==> src/rtl/alu_seq_if.sv <==
// Request/response bundle between the control unit and the sequential ALU.
// Signal names keep the _i/_o direction as seen from the ALU (slave) side.
interface alu_seq_if #(
    parameter int WIDTH = 8
);
    logic             start_i;
    logic [3:0]       op_i;
    logic [WIDTH-1:0] x_i;
    logic [WIDTH-1:0] y_i;
    logic             busy_o;
    logic             done_o;
    logic [WIDTH-1:0] r_o;
    logic [3:0]       flags_o;

    modport master (
        output start_i, op_i, x_i, y_i,
        input  busy_o, done_o, r_o, flags_o
    );

    modport slave (
        input  start_i, op_i, x_i, y_i,
        output busy_o, done_o, r_o, flags_o
    );
endinterface

==> src/rtl/alu_seq.sv <==
// Registered ALU with a start/busy/done handshake: single-cycle arithmetic/logic ops
// and an optional WIDTH-cycle shift-add multiplier. Result and flags hold until the next op.
module alu_seq #(
    parameter int WIDTH  = 8,
    parameter bit MUL_EN = 1'b1
) (
    input  logic      clk_i,
    input  logic      rst_i,
    alu_seq_if.slave  bus
);
    localparam int CW = $clog2(WIDTH);
    localparam int M  = WIDTH - 1;

    typedef enum logic {
        S_IDLE,
        S_MUL
    } state_e;

    typedef enum logic [3:0] {
        OP_ADD = 4'h0,
        OP_SUB = 4'h1,
        OP_LDA = 4'h2,
        OP_AND = 4'h3,
        OP_OR  = 4'h4,
        OP_XOR = 4'h5,
        OP_NOT = 4'h6,
        OP_LDI = 4'h7,
        OP_SHL = 4'h8,
        OP_SHR = 4'h9,
        OP_MUL = 4'hA
    } op_e;

    state_e             state_q, state_d;
    logic [WIDTH-1:0]   r_q, r_d;
    logic [3:0]         flags_q, flags_d;
    logic               done_q, done_d;
    logic [CW-1:0]      cnt_q, cnt_d;
    logic [2*WIDTH-1:0] mcand_q, mcand_d;
    logic [WIDTH-1:0]   mplier_q, mplier_d;
    logic [2*WIDTH-1:0] acc_q, acc_d;

    logic [WIDTH-1:0]   alu_r;
    logic               alu_c, alu_v, alu_legal, is_mul;
    logic [WIDTH:0]     sum, diff;
    logic [2*WIDTH-1:0] acc_step;

    // flags_o bit order: [3]=V [2]=N [1]=C [0]=Z
    function automatic logic [3:0] mk_flags(logic [WIDTH-1:0] r, logic c, logic v);
        return {v, r[M], c, (r == '0)};
    endfunction

    always_comb begin
        // NOTE: every variable gets a default first so no path through the case can infer a latch.
        sum       = {1'b0, bus.x_i} + {1'b0, bus.y_i};
        diff      = {1'b0, bus.x_i} - {1'b0, bus.y_i};
        alu_r     = '0;
        alu_c     = 1'b0;
        alu_v     = 1'b0;
        alu_legal = 1'b1;
        is_mul    = 1'b0;
        case (bus.op_i)
            OP_ADD: begin
                alu_r = sum[M:0];
                alu_c = sum[WIDTH];
                alu_v = (bus.x_i[M] == bus.y_i[M]) && (sum[M] != bus.x_i[M]);
            end
            OP_SUB: begin
                alu_r = diff[M:0];
                alu_c = diff[WIDTH];
                alu_v = (bus.x_i[M] != bus.y_i[M]) && (diff[M] != bus.x_i[M]);
            end
            OP_LDA, OP_LDI: alu_r = bus.y_i;
            OP_AND: alu_r = bus.x_i & bus.y_i;
            OP_OR:  alu_r = bus.x_i | bus.y_i;
            OP_XOR: alu_r = bus.x_i ^ bus.y_i;
            OP_NOT: alu_r = ~bus.x_i;
            OP_SHL: begin
                alu_r = {bus.x_i[M-1:0], 1'b0};
                alu_c = bus.x_i[M];
            end
            OP_SHR: begin
                alu_r = {1'b0, bus.x_i[M:1]};
                alu_c = bus.x_i[0];
            end
            OP_MUL: begin
                alu_legal = 1'b0;
                is_mul    = MUL_EN;
            end
            default: alu_legal = 1'b0;
        endcase
    end

    assign acc_step = acc_q + (mplier_q[0] ? mcand_q : '0);

    always_comb begin
        state_d  = state_q;
        r_d      = r_q;
        flags_d  = flags_q;
        done_d   = 1'b0;
        cnt_d    = cnt_q;
        mcand_d  = mcand_q;
        mplier_d = mplier_q;
        acc_d    = acc_q;
        case (state_q)
            S_IDLE: begin
                if (bus.start_i) begin
                    if (is_mul) begin
                        acc_d    = '0;
                        mcand_d  = {{WIDTH{1'b0}}, bus.x_i};
                        mplier_d = bus.y_i;
                        cnt_d    = '0;
                        state_d  = S_MUL;
                    end else begin
                        // Illegal opcodes still pulse done so the controller never stalls.
                        done_d = 1'b1;
                        if (alu_legal) begin
                            r_d     = alu_r;
                            flags_d = mk_flags(alu_r, alu_c, alu_v);
                        end
                    end
                end
            end
            S_MUL: begin
                acc_d    = acc_step;
                mcand_d  = {mcand_q[2*WIDTH-2:0], 1'b0};
                mplier_d = {1'b0, mplier_q[M:1]};
                cnt_d    = cnt_q + 1'b1;
                if (cnt_q == CW'(WIDTH - 1)) begin
                    r_d     = acc_step[M:0];
                    flags_d = mk_flags(acc_step[M:0], |acc_step[2*WIDTH-1:WIDTH], 1'b0);
                    done_d  = 1'b1;
                    state_d = S_IDLE;
                end
            end
            default: state_d = S_IDLE;
        endcase
    end

    // NOTE: state registers use non-blocking assignments so every flop samples pre-edge values.
    always_ff @(posedge clk_i) begin
        if (rst_i) begin
            state_q  <= S_IDLE;
            r_q      <= '0;
            flags_q  <= '0;
            done_q   <= 1'b0;
            cnt_q    <= '0;
            mcand_q  <= '0;
            mplier_q <= '0;
            acc_q    <= '0;
        end else begin
            state_q  <= state_d;
            r_q      <= r_d;
            flags_q  <= flags_d;
            done_q   <= done_d;
            cnt_q    <= cnt_d;
            mcand_q  <= mcand_d;
            mplier_q <= mplier_d;
            acc_q    <= acc_d;
        end
    end

    assign bus.r_o     = r_q;
    assign bus.flags_o = flags_q;
    assign bus.done_o  = done_q;
    assign bus.busy_o  = (state_q == S_MUL);
endmodule
==> src/flat_wrapper.sv <==
// flat-port wrapper written by rule: the top's interface ports become plain ports
module alu_seq_flat 
#(
    parameter int WIDTH  = 8,
    parameter bit MUL_EN = 1'b1
)
  (clk_i, rst_i, bus_start_i, bus_op_i, bus_x_i, bus_y_i, bus_busy_o, bus_done_o, bus_r_o, bus_flags_o);
  alu_seq_if #(.WIDTH(WIDTH)) bus_i ();
  input  logic clk_i;
  input  logic rst_i;
  input wire logic [$bits(bus_i.start_i)-1:0] bus_start_i;
  input wire logic [$bits(bus_i.op_i)-1:0] bus_op_i;
  input wire logic [$bits(bus_i.x_i)-1:0] bus_x_i;
  input wire logic [$bits(bus_i.y_i)-1:0] bus_y_i;
  output wire logic [$bits(bus_i.busy_o)-1:0] bus_busy_o;
  output wire logic [$bits(bus_i.done_o)-1:0] bus_done_o;
  output wire logic [$bits(bus_i.r_o)-1:0] bus_r_o;
  output wire logic [$bits(bus_i.flags_o)-1:0] bus_flags_o;
  assign bus_i.start_i = bus_start_i;
  assign bus_i.op_i = bus_op_i;
  assign bus_i.x_i = bus_x_i;
  assign bus_i.y_i = bus_y_i;
  assign bus_busy_o = bus_i.busy_o;
  assign bus_done_o = bus_i.done_o;
  assign bus_r_o = bus_i.r_o;
  assign bus_flags_o = bus_i.flags_o;
  alu_seq #(.WIDTH(WIDTH), .MUL_EN(MUL_EN)) u_core (.clk_i(clk_i), .rst_i(rst_i), .bus(bus_i));
endmodule
==> config.mk <==
export PLATFORM = ihp-sg13g2
export DESIGN_NAME = alu_seq_flat
export DESIGN_NICKNAME = d
export VERILOG_FILES = /design/src/rtl/alu_seq_if.sv /design/src/rtl/alu_seq.sv /design/src/flat_wrapper.sv
export SDC_FILE = /design/constraint.sdc
export NUM_CORES = 1
export LEC_CHECK = 0
export ABC_AREA = 1
export BUFFER_PORTS_ARGS = -buffer_cell sg13g2_buf_4
export CAP_MARGIN = 20
export CORE_ASPECT_RATIO = 0.75
export CORE_UTILIZATION = 65
export DETAILED_ROUTE_END_ITERATION = 8
export PLACE_DENSITY_LB_ADDON = 0.08
export SLEW_MARGIN = 25
export SYNTH_ARGS = -nofsm -noshare
export SYNTH_HDL_FRONTEND = slang
export SYNTH_SLANG_ARGS = --single-unit
==> constraint.sdc <==
create_clock -name clk_i -period 3.12 [get_ports clk_i]
set_input_delay 0.312 -clock clk_i [delete_from_list [all_inputs] [get_ports clk_i]]
set_output_delay 0.312 -clock clk_i [all_outputs]
set_load 0.01 [all_outputs]
==> flow_summary_export.csv, run 1 <==
group,metric,value,unit
run_status,status,"completed",
die,coreArea,0.0113,mm^2
die,die_area,0.0206,mm^2
final_layout,final_nets,736,
clocking,postCtsSetupRepairBufs,0,
die,die_x,160,um
final_layout,drive_above_1_share,0.108,
grt,grt.overflow.total,0,
synth,postSynthCellCount,611,
grt,first_global_vias,4397,
placed_design,place_congestion,0.493,
sta,finalCriticalPeriod,2.23,ns
sta,finalSetupTns,0,ns
sta,slew_viol_final,0,
clocking,clock_latency,0.23,ns
synth,netlist.area_leader.share,0.361,
route,route.detailed.drc,0,
grt,antenna_found_initial,0,
synth,yosys.cell_types.count,31,
sta,finalSetupViolCount,0,
die,die_y,129,um
grt,grt_pass1_wl,26700,um
synth,synthesis.area,0.00761,mm^2
final_layout,ff_latch_area,0.00274,mm^2
clocking,cts_tree,"done",
sta,fin_ws,0.893,ns
min_path,worst_hold_path_type,"in -> reg",
synth,synth_seq_cells,56,
critical_path,critPathKind,"reg -> reg",
final_layout,fillers,542,
critical_path,critPathMaxFanout,7,
synth,synth_area_leaders,"dfrbpq_1 (36%), nand2_1 (10%), a21oi_1 (7.8%)",
route,wl_per_cell,23.3,um
route,finalWirelength,16600,um
route,drt_iter0_drc,313,
die,rows,24,
clocking,cts_hold_buf,0,
final_layout,final_common_cell,"nand2_1",
clocking,htree_levels,3,
final_layout,num_antenna_cells,0,
clocking,cts_buffer_depth,2,
critical_path,critPathLaunchType,"register",
synth,syn_avg_cell_area,12.5,um^2
placed_design,port-buffer-count,36,
final_layout,multiInputGateArea,0.00413,mm^2
clocking,cts_root_buffer,"buf_4",
route,via_per_inst,6.30,
critical_path,worstPathRequired,3.22,ns
critical_path,end_kind,"register",
die,initial_utilization,0.675,
clocking,clk_pin_slew_worst_paths,0.05,ns
synth,dominantRegCellSynth,"dfrbpq_1",
clocking,cts_buffers,9,
sta,drv_fanout,0,
grt,grt_usage,0.111,
clocking,clkSinkCount,56,
synth,yosysSeqAreaShare,0.361,
sta,fmax,449,MHz
final_layout,areaGrowthSynthToFinish,12.0,%
power_and_ir_drop,powerDensity,167,mW/mm^2
placed_design,dpl_cell_area,0.00839,mm^2
run,max_cap_viol_count,0,
final_layout,layout.cells.most_common_list,"nand2_1 (109), nor2_1 (67), a21oi_1 (65)",
route,vias,4477,
synth,yosysTopAreaCell,"dfrbpq_1",
placed_design,hpwl,13600,um
sta,maxSlewHeadroom,0.793,
placed_design,place_ws,0.914,ns
sta,fin_crit_sh,0.714,
critical_path,arrival,2.33,ns
sta,worst_pin_slew,0.518,ns
route,ant_nets,0,
sta,rsz0062_at_grt,"false",
clocking,cts_resized,0,
route,first_pass_iters,5,
power_and_ir_drop,irDropWorstVdd,3.17,mV
grt,grt_max_degree,9,
power_and_ir_drop,p_leak,210,nW
sta,hold_violations,0,
final_layout,final_area,0.00852,mm^2
synth,synth_warnings,1,
die,io_pins,37,
sta,finClkSkew,0.00721,ns
die,tap_cells,0,
[path summary, 6_finish.rpt]
path	from	to	slack, ns	depth (start not counted)
setup / recovery	u_core.mplier_q[0]	u_core.bus.flags_o[1]	0.89	23
hold / removal	rst_i	u_core.mplier_q[6]	0.22	2
setup reg to reg	u_core.mplier_q[0]	u_core.bus.flags_o[1]	0.89	23
hold reg to reg	u_core.bus.r_o[1]	u_core.bus.r_o[1]	0.32	2
[cells in the mapped netlist, types with 2 or more instances]
library cell / n
nor4_1: 5
buf_8: 8
xor2_1: 9
inv_1: 64
nand3_1: 51
and4_1: 2
nor2_1: 67
nand4_1: 3
a221oi_1: 7
dfrbpq_1: 56
o21ai_1: 24
nand2b_1: 16
nor3_1: 9
a21o_1: 4
buf_1: 20
and2_1: 2
a22oi_1: 32
xnor2_1: 8
nand2_2: 24
inv_2: 3
nor2b_1: 10
a21oi_1: 65
and3_1: 4
nor2_2: 3
nand2_1: 109
[worst max-delay path, cell delays in order, from the launching register on]
cell and delay (ns):
dfrbpq_1 0.24, buf_1 0.16, nand3_1 0.18, o21ai_1 0.20, nand2_2 0.08, nand2_2 0.05, nand2_2 0.06, nand2_2 0.05
nand3_1 0.10, nand2_2 0.07, nand2_2 0.06, nand2_2 0.05, nand3_1 0.10, nand2_2 0.06, nand2_2 0.05, nand2_2 0.05
nand3_1 0.12, nand2_2 0.06, nand2_2 0.06, nand2_2 0.05, nand2_2 0.05, nand2_2 0.03, nand3_1 0.09, a21oi_1 0.09
[logic make-up (layout without fill, tap and decap cells)]
| family | Yosys count | after routing | synth area share |
|---|---|---|---|
| DFF | 56 | 56 | 0.361 |
| AOI/OAI and AO/OA | 133 | 133 | 0.174 |
| xor gates and xnor gates | 17 | 17 | 0.0324 |
| and+or+nand+nor | 307 | 307 | 0.337 |
| other | 1 | 56 | 0.000954 |
| buffers and inverters | 97 | 142 | 0.0956 |
[per-layer routing]
| metal | wire, um | GRT usage | vias to the layer above |
|---|---|---|---|
| Metal1 | - | - | 2210 |
| Metal2 | 7840 | 0.278 | 2059 |
| Metal3 | 7670 | 0.182 | 202 |
| Metal4 | 1030 | 0 | 6 |
| Metal5 | 36 | 0 | - |
[registers in the layout, summed over array words and instances (netlist names)]
signal              flops
u_core.acc_q           16
u_core.bus.busy_o       1
u_core.bus.done_o       1
u_core.bus.flags_o      4
u_core.bus.r_o          7
u_core.cnt_q            3
u_core.mcand_q         16
u_core.mplier_q         8
[per-stage QoR]
| step | hold slack (ns) | cells | utilization | power [mW] |
|---|---|---|---|---|
| after floorplan | 0.283 | 666 | - | 1.11 |
| after global placement | 0.296 | 702 | 0.744 | 1.17 |
| after detailed placement | 0.301 | 702 | 0.744 | 1.17 |
| after CTS | 0.218 | 711 | 0.756 | 1.42 |
| after global routing | 0.198 | 711 | 0.756 | 1.47 |
| final | 0.224 | 711 | 0.756 | 1.43 |
[report_power, final]
group / total, mW / switching, mW / internal (mW)
Combinational: 0.175 / 0.110 / 0.0642
Sequential: 0.989 / 0.00670 / 0.983
Clock: 0.262 / 0.155 / 0.107
[final cells by class]
| type | count | share of cell area |
|---|---|---|
| flip-flops and latches | 56 | 0.322 |
| clock buffers | 9 | 0.0153 |
| inverters | 67 | 0.0434 |
| repair buffers | 66 | 0.0869 |
| multi-input cells | 457 | 0.485 |
| tie cells | 56 | 0.0477 |
Power figures use the tool's default switching activity.
==> inputs of run 2 (changes only) <==
--- a/config.mk
+++ b/config.mk
@@ -9,7 +9,7 @@
 export BUFFER_PORTS_ARGS = -buffer_cell sg13g2_buf_4
 export CAP_MARGIN = 20
 export CORE_ASPECT_RATIO = 0.75
-export CORE_UTILIZATION = 65
+export CORE_UTILIZATION = 61
 export DETAILED_ROUTE_END_ITERATION = 8
 export PLACE_DENSITY_LB_ADDON = 0.08
 export SLEW_MARGIN = 25
==> constraint.sdc (replaced) <==
create_clock -name clk_i -period 2.1 [get_ports clk_i]
set_input_delay 0.21 -clock clk_i [delete_from_list [all_inputs] [get_ports clk_i]]
set_output_delay 0.21 -clock clk_i [all_outputs]
set_load 0.01 [all_outputs]
==> run 2 against run 1 <==
Net effect:
- worst setup slack worse by 0.70 ns
- maximum frequency is 17% higher
- clock power is 45% higher
- hold slack worse by 0.10 ns
- clock skew is 0.0026 ns lower
- global-route usage is 0.96 points lower
- first-iteration DRC count is 30% lower
- power is 48% higher
- cell count is 0.28% higher
==> flow_summary_export.csv, run 2 (synthesized netlist as in run 1, its figures left out) <==
group,metric,value,unit
run_status,status,"completed",
route,finalWirelength,16000,um
clocking,cts_hold_buf,0,
route,vias,4290,
final_layout,final_nets,738,
sta,finClkSkew,0.00461,ns
route,drt_iter0_drc,220,
die,tap_cells,0,
critical_path,arrival,2.02,ns
final_layout,final_cells,713,
sta,fmax,524,MHz
critical_path,critPathMaxFanout,4,
clocking,clock_latency,0.23,ns
power_and_ir_drop,p_comb_frac,0.123,
route,via_per_inst,6.02,
critical_path,worstPathRequired,2.22,ns
sta,fin_crit_sh,0.909,
final_layout,areaGrowthSynthToFinish,12.4,%
die,rows,25,
grt,grt_pass1_wl,25700,um
critical_path,crit_path_frequent_cell,"nand2_2",
placed_design,hpwl,13200,um
sta,hold_violations,0,
sta,rsz0062_at_grt,"false",
sta,finalCriticalPeriod,1.91,ns
sta,finalSetupTns,0,ns
clocking,cts_buffers,9,
critical_path,critPathLaunchType,"register",
route,ant_nets,0,
clocking,cts_tree,"done",
placed_design,place_inst,703,
route,first_pass_iters,4,
sta,drv_fanout,0,
placed_design,place_congestion,0.498,
power_and_ir_drop,p_leak,260,nW
power_and_ir_drop,p_total,2.11,mW
grt,grt.overflow.total,0,
die,die_y,132,um
die,coreArea,0.0122,mm^2
grt,grt_util_metal2,0.229,
critical_path,slowest_delay,0.24,ns
power_and_ir_drop,power_frac_clock,0.180,
power_and_ir_drop,p_int,1.71,mW
final_layout,final_common_cell,"nand2_1",
grt,busiest_layer,"Metal2",
final_layout,drive_above_1_share,0.114,
final_layout,layout.cells.most_common_list,"nand2_1 (109), nor2_1 (67), a21oi_1 (65)",
sta,slew_viol_final,0,
power_and_ir_drop,netSwitchingFraction,0.187,
power_and_ir_drop,pwr-share-seq,0.696,
critical_path,critPathKind,"reg -> reg",
die,io_pins,37,
grt,grt_max_degree,9,
die,die_area,0.0216,mm^2
final_layout,multiInputGateArea,0.00415,mm^2
grt,grt.metal3_usage,0.181,
critical_path,slowest_stage,"dfrbpq_1",
clocking,clkSinkCount,56,
run,max_cap_viol_count,0,
sta,maxSlewHeadroom,0.803,
grt,use_metal4,0.000626,
grt,antenna_found_initial,0,
final_layout,num_antenna_cells,0,
route,route.detailed.drc,0,
min_path,worst_hold_path_type,"in -> reg",
clocking,cts_root_buffer,"buf_4",
sta,worst_pin_slew,0.494,ns
die,initial_utilization,0.626,
grt,grt_usage,0.102,
grt,first_global_vias,4298,
clocking,clk_pin_slew_worst_paths,0.05,ns
clocking,htree_levels,3,
final_layout,reg.largest.list,"u_core.acc_q (16), u_core.mcand_q (16), u_core.mplier_q (8)",
final_layout,ff_latch_area,0.00275,mm^2
critical_path,cp_cell_sequence,"nand3_1, o21ai_1, nand2_2, nand2_2, nand2_2, nand2_2, nand3_1, nand2_2, nand2_2, nand2_2, nand3_1, nand2_1, nand3_1, nand2_1, nand2_1, nand2_1, nand2_2, nand2_1, nand2_1, nor2_1, nor2_1, a21oi_1",
power_and_ir_drop,powerDensity,247,mW/mm^2
critical_path,end_kind,"register",
power_and_ir_drop,irDropWorstVdd,2.69,mV
final_layout,fin_util,0.704,
die,die_x,164,um
placed_design,port-buffer-count,36,
final_layout,fillers,623,
clocking,cts_buffer_depth,2,
route,wl_per_cell,22.4,um
sta,finalSetupViolCount,0,
power_and_ir_drop,switchingPower,0.396,mW
-- run 2: repair_timing --
action / in CTS / in global routing
setup endpoints to repair: 0 / 4
setup buffers: 0 / 1
gates resized for setup: 0 / 4
-- run 2: per-layer routing --
layer   vias up  routed length [um]
Metal1     2213                   -
Metal2     1939                7560
Metal3      136                7730
Metal4        2                 685
Metal5        -                  21
-- run 2: critical path, delay by kind of cell (launching register included) --
kind / cells / cell delay (ns)
AND/OR/NAND/NOR: 20 / 1.31
flip-flops: 1 / 0.24
AO/OA/AOI/OAI: 2 / 0.23
-- run 2: area by class of cell --
cell class / instances / share of cell area
flip-flops and latches: 56 / 0.321
tie cells: 56 / 0.0475
inverters: 67 / 0.0433
clock buffers: 9 / 0.0153
repair buffers: 68 / 0.0884
multi-input cells: 457 / 0.485
-- run 2: final timing paths --
kind / startpoint / to / slack (ns) / cells after the start
min: rst_i / u_core.bus.done_o / 0.12 / 2
max: u_core.mcand_q[0] / u_core.bus.flags_o[1] / 0.19 / 22
max reg2reg: u_core.mcand_q[0] / u_core.bus.flags_o[1] / 0.19 / 22
min reg2reg: u_core.acc_q[10] / u_core.acc_q[10] / 0.31 / 2
-- run 2: power groups by stage --
stage | Combinational [mW] | Clock, mW | Sequential [mW]
floorplan | 0.165 | 0 | 1.49
global placement | 0.245 | 0 | 1.49
detailed placement | 0.251 | 0 | 1.49
CTS | 0.252 | 0.390 | 1.47
global route | 0.288 | 0.423 | 1.47
finish | 0.260 | 0.381 | 1.47
-- run 2: metrics by stage --
stage / instance area [um^2] / worst slack [ns] / hold WS [ns]
floorplan: 8010 / 0.339 / 0.283
CTS: 8530 / 0.0663 / 0.113
detailed placement: 8400 / 0.0276 / 0.299
global placement: 8400 / 0.0764 / 0.296
finish: 8550 / 0.190 / 0.123
global route: 8550 / 0.00297 / 0.105
==> inputs of run 3 (changes only) <==
==> constraint.sdc (replaced) <==
create_clock -name clk_i -period 2 [get_ports clk_i]
set_input_delay 0.3 -clock clk_i [delete_from_list [all_inputs] [get_ports clk_i]]
set_output_delay 0.3 -clock clk_i [all_outputs]
set_load 0.01 [all_outputs]
==> run 3 against run 2 <==
Net effect:
- critical path depth stayed put
- hold slack better by 0.11 ns
- clock power is 6.6% higher
- cell count is 2.2% higher
- sequential power is 5% higher
- worst setup slack worse by 0.15 ns
- register-to-register slack worse by 0.15 ns
- power is 5.4% higher
- flip-flop and latch count stayed put
- clock-buffer cell count stayed put
- largest power group unchanged
==> flow_summary_export.csv, run 3 (synthesized netlist as in run 1, its figures left out) <==
group,metric,value,unit
sta,drv_fanout,0,
final_layout,multiInputGateArea,0.00416,mm^2
final_layout,final_nets,754,
final_layout,areaGrowthSynthToFinish,14.2,%
clocking,cts_buffers,9,
critical_path,worstPathRequired,2.11,ns
critical_path,critPathMaxFanout,7,
final_layout,layout.cells.most_common_list,"nand2_1 (107), nor2_1 (66), inv_1 (64), a21oi_1 (64), tiehi (56)",
clocking,htree_levels,3,
final_layout,ff_latch_area,0.00275,mm^2
power_and_ir_drop,irDropWorstVdd,3.74,mV
power_and_ir_drop,powerDensity,256,mW/mm^2
sta,fmax,510,MHz
sta,rsz0062_at_grt,"true",
critical_path,end_kind,"register",
die,coreArea,0.0122,mm^2
die,tap_cells,0,
grt,grt_usage,0.104,
sta,maxSlewHeadroom,0.796,
final_layout,drive_above_1_share,0.118,
grt,first_global_vias,4272,
final_layout,final_common_cell,"nand2_1",
die,die_x,164,um
placed_design,place_congestion,0.490,
die,die_y,132,um
critical_path,crit_path_frequent_cell,"nand2_2",
route,finalWirelength,16300,um
sta,finalSetupViolCount,0,
placed_design,hpwl,13200,um
grt,grt_pass1_wl,26100,um
run_status,status,"completed",
run,max_cap_viol_count,0,
critical_path,critPathLaunchType,"register",
final_layout,num_antenna_cells,0,
sta,finClkSkew,0.00656,ns
clocking,clock_latency,0.24,ns
placed_design,place_ws,-0.0557,ns
clocking,clkSinkCount,56,
clocking,cts_buffer_depth,2,
route,via_per_inst,5.93,
sta,fin_ws,0.0393,ns
clocking,cts_root_buffer,"buf_4",
critical_path,cp_cell_sequence,"nand3_1, o21ai_1, nand2_2, nand2_2, nand2_2, nand2_2, nand3_1, nand2_2, nand2_2, nand2_2, nand3_1, nand2_2, nand2_2, nand2_2, nand3_1, nand2_2, nand2_2, nand2_2, nand2_2, nand2_2, nand3_1, a21oi_2",
grt,grt.overflow.total,0,
route,wl_per_cell,22.4,um
clocking,cts_tree,"done",
die,die_area,0.0216,mm^2
die,initial_utilization,0.626,
grt,antenna_found_initial,0,
final_layout,fin_util,0.715,
route,ant_nets,0,
die,io_pins,37,
critical_path,critPathKind,"reg -> reg",
sta,fin_crit_sh,0.980,
sta,hold_violations,0,
final_layout,reg.largest.list,"u_core.acc_q (16), u_core.mcand_q (16), u_core.mplier_q (8)",
route,drt_iter0_drc,349,
route,vias,4324,
final_layout,fillers,633,
min_path,worst_hold_path_type,"in -> reg",
critical_path,slowest_stage,"dfrbpq_2",
clocking,cts_hold_buf,0,
critical_path,slowest_delay,0.23,ns
clocking,clk_pin_slew_worst_paths,0.05,ns
sta,slew_viol_final,0,
route,first_pass_iters,5,
route,route.detailed.drc,0,
power_and_ir_drop,p_leak,250,nW
critical_path,arrival,2.07,ns
grt,grt_max_degree,9,
sta,worst_pin_slew,0.510,ns
sta,finalCriticalPeriod,1.96,ns
placed_design,port-buffer-count,36,
die,rows,25,
## run 3: changes by cell type in the layout (fill, tap and decap cells not counted)
| cell | previous run | this run |
|---|---|---|
| nand2_2 | 24 | 26 |
| nor2_2 | 3 | 4 |
| a21oi_2 | 1 | 2 |
| buf_2 | 1 | 2 |
| nand2_1 | 109 | 107 |
| buf_1 | 31 | 46 |
| nor2_1 | 67 | 66 |
| a21oi_1 | 65 | 64 |
## run 3: final cells by class
type                    count  area share
repair buffers             84       0.101
clock buffers               9      0.0150
tie cells                  56      0.0468
inverters                  67      0.0426
multi-input cells         457       0.479
flip-flops and latches     56       0.316
## run 3: report_power, final
| group | switching (mW) | total, mW | internal [mW] |
|---|---|---|---|
| sequential | 0.00982 | 1.54 | 1.53 |
| combinational | 0.173 | 0.276 | 0.103 |
| clock | 0.239 | 0.406 | 0.166 |
## run 3: metrics by stage
stage / cells / TNS [ns] / cell area (um^2) / hold slack (ns) / power [mW]
floorplan: 666 / 0 / 8010 / 0.283 / 1.74
global placement: 710 / 0 / 8450 / 0.295 / 1.82
detailed placement: 710 / -0.144 / 8450 / 0.301 / 1.83
CTS: 719 / 0 / 8580 / 0.217 / 2.23
global route: 729 / -0.313 / 8690 / 0.203 / 2.31
finish: 729 / 0 / 8690 / 0.231 / 2.22
## run 3: path summary, 6_finish.rpt
kind	start	to	slack, ns	cells after the start
worst max-delay path	u_core.mplier_q[0]	u_core.acc_q[15]	0.04	22
worst min-delay path	rst_i	u_core.acc_q[5]	0.23	2
worst max register to register	u_core.mplier_q[0]	u_core.acc_q[15]	0.04	22
worst min register to register	u_core.mplier_q[1]	u_core.mplier_q[1]	0.31	2
## run 3: worst max-delay path, delay by kind of cell, from the launching register on
family           cells  cell delay, ns
AND/OR/NAND/NOR     20            1.36
flip-flops           1            0.23
AO/OA/AOI/OAI        2            0.25
## run 3: timing repair
| item | in CTS | in global routing |
|---|---|---|
| gates resized for setup | 2 | 7 |
| pin swaps | 0 | 7 |
| setup buffers | 0 | 10 |
| setup endpoints to repair | 3 | 4 |
## run 3: per-layer routing
metal   global-route usage  up-vias  routed length, um
Metal5                   0        -                  0
Metal1                   -     2244                  -
Metal3               0.180      151               7700
Metal4                   0        0                640
Metal2               0.239     1929               7970
